**config.mk**
```make
export PLATFORM = asap7
export DESIGN_NAME = spectrum_peak_finder_flat
export DESIGN_NICKNAME = d
export VERILOG_FILES = /design/src/rtl/spectrum_peak_finder_if.sv /design/src/rtl/spectrum_peak_finder.sv /design/src/flat_wrapper.sv
export SDC_FILE = /design/constraint.sdc
export NUM_CORES = 1
export LEC_CHECK = 0
export BUFFER_PORTS_ARGS = -buffer_cell BUFx3_ASAP7_75t_R
export CELL_PAD_IN_SITES_DETAIL_PLACEMENT = 0
export CELL_PAD_IN_SITES_GLOBAL_PLACEMENT = 1
export CORE_AREA = 1 1 12.7 11.8
export CORNER = WC
export DETAILED_ROUTE_END_ITERATION = 8
export DIE_AREA = 0 0 13.7 12.8
export PLACE_DENSITY = 0.86
export SYNTH_ARGS = -nofsm -noshare
export SYNTH_HDL_FRONTEND = slang
export SYNTH_SLANG_ARGS = --single-unit
```
**constraint.sdc**
```tcl
# times in ps, capacitances in fF
create_clock -name clk_i -period 630 [get_ports clk_i]
set_input_delay 0 -clock clk_i [delete_from_list [all_inputs] [get_ports clk_i]]
set_output_delay 0 -clock clk_i [all_outputs]
set_load 0.5 [all_outputs]
```
**src/rtl/spectrum_peak_finder_if.sv**
```systemverilog
// Bin stream in, per-frame peak report out, for spectrum_peak_finder.
// SPECTRUM_PEAK_MEAN_EN adds the mean_o result signal.
interface spectrum_peak_finder_if #(
  parameter int DW   = 18,
  parameter int BINS = 512
);
  localparam int IW = $clog2(BINS);

  logic [DW-1:0] mag_i;
  logic          sob_i;
  logic          eob_i;
  logic [IW-1:0] peak_idx_o;
  logic [DW-1:0] peak_mag_o;
`ifdef SPECTRUM_PEAK_MEAN_EN
  logic [DW-1:0] mean_o;
`endif
  logic          frame_err_o;
  logic          valid_o;

`ifdef SPECTRUM_PEAK_MEAN_EN
  modport master (output mag_i, sob_i, eob_i,
                  input  peak_idx_o, peak_mag_o, mean_o, frame_err_o, valid_o);
  modport slave  (input  mag_i, sob_i, eob_i,
                  output peak_idx_o, peak_mag_o, mean_o, frame_err_o, valid_o);
`else
  modport master (output mag_i, sob_i, eob_i,
                  input  peak_idx_o, peak_mag_o, frame_err_o, valid_o);
  modport slave  (input  mag_i, sob_i, eob_i,
                  output peak_idx_o, peak_mag_o, frame_err_o, valid_o);
`endif
endinterface

```
**src/rtl/spectrum_peak_finder.sv**
```systemverilog
// Per-frame peak (index, magnitude) finder with frame-length check.
// Define SPECTRUM_PEAK_MEAN_EN to add the frame mean (acc >> IW) on mean_o.
module spectrum_peak_finder #(
  parameter int DW   = 18,
  parameter int BINS = 512
) (
  input  logic                   clk_i,
  input  logic                   rst_ni,
  spectrum_peak_finder_if.slave  bus
);
  localparam int           IW     = $clog2(BINS);
  localparam logic [IW:0]  BINS_C = (IW+1)'(BINS);

  typedef enum logic {IDLE = 1'b0, RUN = 1'b1} state_e;

  state_e        state_q, state_d;
  logic [IW:0]   cnt_q, cnt_d;
  logic          over_q, over_d;
  logic [DW-1:0] max_mag_q, max_mag_d;
  logic [IW-1:0] max_idx_q, max_idx_d;
  logic [IW-1:0] peak_idx_q, peak_idx_d;
  logic [DW-1:0] peak_mag_q, peak_mag_d;
  logic          err_q, err_d;
  logic          valid_q, valid_d;
`ifdef SPECTRUM_PEAK_MEAN_EN
  logic [DW+IW-1:0] acc_q, acc_d;
  logic [DW-1:0]    mean_q, mean_d;
`endif

  logic in_run, counted, report;

  always_comb begin
    state_d    = state_q;
    cnt_d      = cnt_q;
    over_d     = over_q;
    max_mag_d  = max_mag_q;
    max_idx_d  = max_idx_q;
    peak_idx_d = peak_idx_q;
    peak_mag_d = peak_mag_q;
    err_d      = err_q;
    valid_d    = 1'b0;
`ifdef SPECTRUM_PEAK_MEAN_EN
    acc_d      = acc_q;
    mean_d     = mean_q;
`endif
    in_run  = (state_q == RUN);
    // Index BINS and above are past the expected frame: count as overflow only.
    counted = in_run && !over_q && (cnt_q < BINS_C);
    report  = bus.eob_i && (bus.sob_i || in_run);

    if (bus.sob_i) begin
      // Any frame in progress is dropped; this bin is bin 0 of a new one.
      state_d   = bus.eob_i ? IDLE : RUN;
      cnt_d     = (IW+1)'(1);
      over_d    = 1'b0;
      max_mag_d = bus.mag_i;
      max_idx_d = '0;
`ifdef SPECTRUM_PEAK_MEAN_EN
      acc_d     = {{IW{1'b0}}, bus.mag_i};
`endif
    end else if (in_run) begin
      if (counted) begin
        cnt_d = cnt_q + (IW+1)'(1);
        if (bus.mag_i > max_mag_q) begin
          max_mag_d = bus.mag_i;
          max_idx_d = cnt_q[IW-1:0];
        end
`ifdef SPECTRUM_PEAK_MEAN_EN
        acc_d = acc_q + {{IW{1'b0}}, bus.mag_i};
`endif
      end else begin
        over_d = 1'b1;
      end
      if (bus.eob_i) state_d = IDLE;
    end

    // Results include the eob bin, so they are taken from the next-state values.
    if (report) begin
      valid_d    = 1'b1;
      peak_idx_d = max_idx_d;
      peak_mag_d = max_mag_d;
      err_d      = over_d | (cnt_d != BINS_C);
`ifdef SPECTRUM_PEAK_MEAN_EN
      mean_d     = acc_d[DW+IW-1:IW];
`endif
    end
  end

  always_ff @(posedge clk_i or negedge rst_ni) begin
    if (!rst_ni) begin
      state_q    <= IDLE;
      cnt_q      <= '0;
      over_q     <= 1'b0;
      max_mag_q  <= '0;
      max_idx_q  <= '0;
      peak_idx_q <= '0;
      peak_mag_q <= '0;
      err_q      <= 1'b0;
      valid_q    <= 1'b0;
`ifdef SPECTRUM_PEAK_MEAN_EN
      acc_q      <= '0;
      mean_q     <= '0;
`endif
    end else begin
      state_q    <= state_d;
      cnt_q      <= cnt_d;
      over_q     <= over_d;
      max_mag_q  <= max_mag_d;
      max_idx_q  <= max_idx_d;
      peak_idx_q <= peak_idx_d;
      peak_mag_q <= peak_mag_d;
      err_q      <= err_d;
      valid_q    <= valid_d;
`ifdef SPECTRUM_PEAK_MEAN_EN
      acc_q      <= acc_d;
      mean_q     <= mean_d;
`endif
    end
  end

  assign bus.peak_idx_o  = peak_idx_q;
  assign bus.peak_mag_o  = peak_mag_q;
  assign bus.frame_err_o = err_q;
  assign bus.valid_o     = valid_q;
`ifdef SPECTRUM_PEAK_MEAN_EN
  assign bus.mean_o      = mean_q;
`endif

endmodule

```
**src/flat_wrapper.sv**
```systemverilog
// flat-port wrapper written by rule: the top's interface ports become plain ports
module spectrum_peak_finder_flat 
#(
  parameter int DW   = 18,
  parameter int BINS = 512
)
  (clk_i, rst_ni, bus_mag_i, bus_sob_i, bus_eob_i, bus_peak_idx_o, bus_peak_mag_o, bus_frame_err_o, bus_valid_o);
  spectrum_peak_finder_if #(.DW(DW), .BINS(BINS)) bus_i ();
  input  logic clk_i;
  input  logic rst_ni;
  input wire logic [$bits(bus_i.mag_i)-1:0] bus_mag_i;
  input wire logic [$bits(bus_i.sob_i)-1:0] bus_sob_i;
  input wire logic [$bits(bus_i.eob_i)-1:0] bus_eob_i;
  output wire logic [$bits(bus_i.peak_idx_o)-1:0] bus_peak_idx_o;
  output wire logic [$bits(bus_i.peak_mag_o)-1:0] bus_peak_mag_o;
  output wire logic [$bits(bus_i.frame_err_o)-1:0] bus_frame_err_o;
  output wire logic [$bits(bus_i.valid_o)-1:0] bus_valid_o;
  assign bus_i.mag_i = bus_mag_i;
  assign bus_i.sob_i = bus_sob_i;
  assign bus_i.eob_i = bus_eob_i;
  assign bus_peak_idx_o = bus_i.peak_idx_o;
  assign bus_peak_mag_o = bus_i.peak_mag_o;
  assign bus_frame_err_o = bus_i.frame_err_o;
  assign bus_valid_o = bus_i.valid_o;
  spectrum_peak_finder #(.DW(DW), .BINS(BINS)) u_core (.clk_i(clk_i), .rst_ni(rst_ni), .bus(bus_i));
endmodule
```
Yosys cells after proc, flatten, opt, wreduce, memory -nomap -nowiden
Index checks and enable logic that the tools add are counted.
{"block": "totals", "regBits": 68, "in_bits": 22, "output_inout_bits": 29, "elab_cells": 37}
{"block": "op_classes", "addsub": 1, "order_cmp": 2, "n_eq_ne": 1, "muxes": 18, "bitwise": 1, "reduce_logical": 5}
{"operator": "$mux W18", "count": 4}
{"operator": "$mux W9", "count": 4}
{"operator": "$mux W10", "count": 3}
{"operator": "$gt A18 B18 Y1", "count": 1}
{"operator": "$add A10 B1 Y10 const B", "count": 1}
{"operator": "$lt A10 B10 Y1 const B", "count": 1}
{"operator": "$ne A10 B10 Y1 const B", "count": 1}
{"operator": "$mux W1", "count": 7}
{"operator": "$logic_and A1 B1 Y1", "count": 3}
{"operator": "$logic_not A1 Y1", "count": 1}
{"operator": "$logic_or A1 B1 Y1", "count": 1}
{"operator": "$or A1 B1 Y1", "count": 1}

Depth between registers and ports, before layout
{"block": "logic_depth", "ltp_word": 8, "mapped_depth": 10, "mapped_depth_nobuf": 7}

Least setup slack after synthesis
OpenSTA, ideal clock, no wires.
{"block": "synth_path", "kind": "reg-to-reg", "from": "reg u_core.max_mag_q[12]", "to": "reg u_core.peak_mag_q[6], in the netlist u_core.bus.peak_mag_o[6]", "setup_ps": 39.4, "arrival_time_ps": 507.0, "required_time_ps": 590.6, "path_slack_ps": 83.6, "stages_incl_launch_ff": 10, "n_path_buf": 2, "synth_period_minus_slack_ps": 546.4, "cell_sequence": "DFFASRHQNx1 AO22x1 OR4x1 OR3x1 OR4x1 AND2x4 AO21x1 BUFx6f BUFx12f AOI221x1"}
{"block": "synth_between", "elab_chain_len": 5}
{"element": "start: declaration", "line": "spectrum_peak_finder.sv:19", "source": "logic [DW-1:0] max_mag_q, max_mag_d;"}
{"element": "start signal: assignment", "line": "spectrum_peak_finder.sv:108", "source": "max_mag_q <= max_mag_d;"}
{"element": "$gt A18 B18 Y1", "line": "spectrum_peak_finder.sv:64", "source": "if (bus.mag_i > max_mag_q) begin"}
{"element": "$mux W18", "line": "spectrum_peak_finder.sv:64"}
{"element": "$mux W18", "line": "spectrum_peak_finder.sv:62", "source": "if (counted) begin"}
{"element": "$mux W18", "line": "spectrum_peak_finder.sv:61", "source": "end else if (in_run) begin"}
{"element": "$mux W18", "line": "spectrum_peak_finder.sv:51", "source": "if (bus.sob_i) begin"}
{"element": "end signal: assignment", "line": "spectrum_peak_finder.sv:111", "source": "peak_mag_q <= peak_mag_d;"}
{"element": "end: declaration", "line": "spectrum_peak_finder.sv:22", "source": "logic [DW-1:0] peak_mag_q, peak_mag_d;"}
Every way passes these cells.
A chain may end at the register's enable or synchronous reset.

Final worst setup path
{"block": "layout_path", "from": "reg u_core.max_mag_q[5]", "to": "reg u_core.max_mag_q[11]"}
{"block": "layout_between", "elab_chain_len": 5}
{"element": "$gt A18 B18 Y1", "line": "spectrum_peak_finder.sv:64"}
{"element": "$mux W18", "line": "spectrum_peak_finder.sv:64"}
{"element": "$mux W18", "line": "spectrum_peak_finder.sv:62"}
{"element": "$mux W18", "line": "spectrum_peak_finder.sv:61"}
{"element": "$mux W18", "line": "spectrum_peak_finder.sv:51"}
{"element": "named net u_core.max_mag_d[11]", "line": "spectrum_peak_finder.sv:19"}
The timed path passes the listed nets, and every way through them passes these cells.

==> summary.md <==
| Metric | Value |
|---|---|
| Clock transition at path regs | 34 ps |
| Flip-flop and latch count after synthesis | 68 |
| GR Overflow Total | 0 |
| Via/cell ratio | ~6.6 |
| Leakage | 690.1 nW |
| RePlAce Congestion | between 0.5 and 0.6 |
| Ant. Diodes | 0 |
| Postcts setup bufs | 0 |
| IO buf count | 50 |
| Final Hold Slack | 2.233 ps |
| M2 wire length | 447 µm |
| Simple-gate share of the synthesized area | 18.03% |
| Die width | 13.70 µm |
| Mapped cell area | between 50 and 60 µm² |
| Placed cell count | ~570 |
| Worst Skew | between 6 and 7 ps |
| Vias | 4282 |
| Post-synthesis xor/xnor area fraction | 3.914% |
| Vias in the first global route | 4047 |
| RSZ-0062 raised after global routing | no |
| Routed Antenna Nets | 0 |
| Clock latency on the worst-skew pair | 92 ps |
| Slew margin rel. | 15.15% |
| CP peak stage delay | 120 ps |
| Worst-Margin Slew | 271.5 ps |
| Max-cap violations | 0 |
| Period minus WS final | 615.7 ps |
| Nets@finish | 589 |
| Hold Crit Class | in -> reg |
| # DRC | 0 |
| Starting Density | 47.01% |
| Cell area after layout | 71.49 µm² |
| Cells along the critical path | XOR2x2 > OA211x2 > AO221x1 > AOI211x1 > OA21x2 > OA211x2 > AO21x1 > BUFx2 |
| Die Area | 175.4 µm² |
| Chip Height | between 10 and 15 µm |
| M4 Usage GRT | 2.138% |
| Slowest cell on the critical path | OA21x2 |
| Unique masters post-synth | 36 |
| Clock buffer depth | 2 |
| Worst path required time | 694 ps |
| WL/cell | between 1.5 and 2 µm |
| Critical path arrival | 680 ps |
| Status | complete, no violations |
| HPWL after DPL | 740.2 µm |
| Worst Path Class, Setup | reg -> reg |
| PnR worst setup slack | 14.28 ps |
| Syn Inst Count | 397 |
| Core Box Area | 122.8 µm² |
| Num rows | 39 |
| Sink Count | 68 |
| Global route hottest layer | M2 |
| Global-route wire length before repair | just under 2000 µm |
| Slew Viols, Final | 0 |
| Fin. Hold Viols | 0 |
| CP dominant cell by count | OA211x2 |
| Root buffer cell | BUFx4 |
| Fraction of the cycle the final worst path needs | 97.73% |
| Area share of fa/ha/maj cells after synthesis | 1.136% |
| Avg Inst Size Synth | between 0.1 and 0.15 µm² |
| Global Route M3 Usage | around 18% |
| Peak VDD IR | 1.079 mV |
| First DRT Iteration DRCs | 128 |
| H-tree depth | 3 |
| Filler instances | 670 |
| PwrDens | 3487 nW/µm² |
| Cts hold-fix bufs | 65 |
| DR WL M4 | 106 µm |
| Routed WL | 1191 µm |
| I/O Pins | 51 |
| Synth Warn # | 1 |
| Placed Area | between 60 and 70 µm² |
| Max frequency | between 1.5 and 2 GHz |
| Main combinational cell family by area after synthesis | compound AO/OA/AOI/OAI gates |
| Worst setup SP type | register |
| Grt M2 use | 19.50% |
| Area Overhead vs Synth | 23.81% |
| Final std cells w/o fill | about 650 |
| DR pass1 iterations | 3 |
| Final setup violating endpoints | 0 |
| Proportion of layout cells with a drive suffix above 1 | 41.51% |
| Setup crit end kind | register |
| Pin count of the biggest net entering global routing | 47 |
| Max FO, Critical Path | 36 |
| Clock buffers created by TritonCTS | 9 |
| TritonCTS clock tree | built |
| Pre-CTS setup slack | 52.98 ps |
| Sequential share of the synthesized area | 44.65% |
| M3 Wirelength | a little over 600 µm |
| Post-route setup TNS | 0 ps |
| Post-synthesis compound-gate area fraction | 21.99% |
| GRT Overall Usage | 8.606% |
==> metal layers <==
metal / share of wire, % / vias up
M1: - / 1601
M2: 38 / 2396
M3: 51 / 243
M4: 8.9 / 42
M5: 2.5 / 0
M6: 0 / 0
M7: 0 / -
==> synthesized netlist by cell type <==
master / n / area share, %
AND2x2: 43 / 6.5
AND2x4: 1 / 0.25
AND3x1: 18 / 2.7
AND5x1: 1 / 0.20
AO21x1: 20 / 3.0
AO221x1: 2 / 0.51
AO22x1: 2 / 0.45
AO22x2: 1 / 0.25
AO32x1: 9 / 1.8
AOI211x1: 1 / 0.30
AOI21x1: 2 / 0.40
AOI221x1: 18 / 6.4
AOI22x1: 2 / 0.51
BUFx12f: 2 / 0.91
BUFx2: 24 / 3.0
BUFx3: 1 / 0.15
BUFx6f: 5 / 1.3
DFFASRHQNx1: 68 / 45
INVx1: 64 / 4.8
MAJx2: 5 / 1.1
NAND2x1: 7 / 1.1
NAND2x2: 2 / 0.51
NAND3x1: 1 / 0.28
NOR2x1: 21 / 3.2
OA211x2: 19 / 3.8
OA21x2: 5 / 0.88
OA22x2: 3 / 0.76
OAI21x1: 13 / 2.6
OAI22x1: 1 / 0.25
OR2x2: 4 / 0.61
OR3x1: 12 / 1.8
OR4x1: 5 / 0.88
TIEHIx1: 1 / 0.076
XNOR2x1: 1 / 0.30
XNOR2x2: 4 / 1.1
XOR2x2: 9 / 2.5
==> power breakdown <==
group / total (mW) / internal [mW] / switching (mW)
Combinational: 0.0799 / 0.0419 / 0.0375
Sequential: 0.0982 / 0.0897 / 0.00830
Clock: 0.0712 / 0.0352 / 0.0359
Total: 0.249 / 0.167 / 0.0817
==> worst paths after layout <==
kind                                               startpoint  slack, ps                                    end  depth (start not counted)
worst max register to register  u_core.max_mag_q[5]$_DFF_PN0_         14         u_core.max_mag_q[11]$_DFF_PN0_                          8
max in group asynchronous                              rst_ni        565           u_core.bus.valid_o$_DFF_PN0_                          5
worst max-delay path            u_core.max_mag_q[5]$_DFF_PN0_         14         u_core.max_mag_q[11]$_DFF_PN0_                          8
worst min register to register  u_core.max_idx_q[7]$_DFF_PN0_         98          u_core.max_idx_q[7]$_DFF_PN0_                          2
worst min-delay path                             bus_mag_i[8]          2   u_core.bus.peak_mag_o[8]$_DFFE_PN0P_                          5
min in group asynchronous                              rst_ni          7  u_core.bus.peak_mag_o[12]$_DFFE_PN0P_                          5
==> area by class of cell <==
type / instances / area, µm² / area share, %
multi-input combinational: 232 / 26.05 / 36.45
sequential: 68 / 25.78 / 36.06
timing repair buffer: 124 / 9.900 / 13.85
tie: 68 / 2.974 / 4.161
inverter: 64 / 2.799 / 3.916
tap: 78 / 2.274 / 3.182
clock buffer: 12 / 1.473 / 2.060
clock inverter: 3 / 0.2333 / 0.3263
==> stage by stage <==
stage | power (mW) | util [%]
6_report | 0.2493 | 58.20
5_1_grt | 0.2589 | 58.20
4_1_cts | 0.2502 | 58.20
3_5_place_dp | 0.1724 | 52.90
3_3_place_gp | 0.1715 | 52.90
2_1_floorplan | 0.1563 | -
==> critical path, delay by kind of cell (launching register included) <==
kind / cells / cell delay (ps)
buffers and inverters: 1 / 28
AO/OA/AOI/OAI: 6 / 371
XOR/XNOR: 1 / 51
flip-flops: 1 / 118
==> flip-flops by register name, summed over array words and instances (netlist names) <==
name,cells
u_core.max_mag_q,18
u_core.bus.frame_err_o,1
u_core.in_run,1
u_core.bus.peak_mag_o,18
u_core.max_idx_q,9
u_core.cnt_q,10
u_core.bus.valid_o,1
u_core.over_q,1
u_core.bus.peak_idx_o,9
==> cell families (layout without fill, tap and decap cells) <==
kind of cell,count (synthesis),count (layout)
AO/OA/AOI/OAI,98,98
XOR/XNOR,14,14
adder cells (fa/ha/maj),5,5
buffers and inverters,96,203
flip-flops,68,68
other,1,68
AND/OR/NAND/NOR,115,115
==> cells in the final DEF, fill, tap and decap left out, drive strengths merged, types with 2 or more instances in the layout <==
cell type	netlist	final
OR4	5	5
AO32	9	9
AO21	20	20
OR3	12	12
MAJ	5	5
INV	64	67
AOI21	2	2
TIEHI	1	68
OAI21	13	13
XNOR2	5	5
DFFASRHQN	68	68
AND3	18	18
OA22	3	3
NOR2	21	21
OR2	4	4
OA21	5	5
AND2	44	44
AO221	2	2
AOI221	18	18
OA211	19	19
NAND2	9	9
BUF	32	136
XOR2	9	9
AO22	3	3
AOI22	2	2
(Power assumes the default switching activity.)
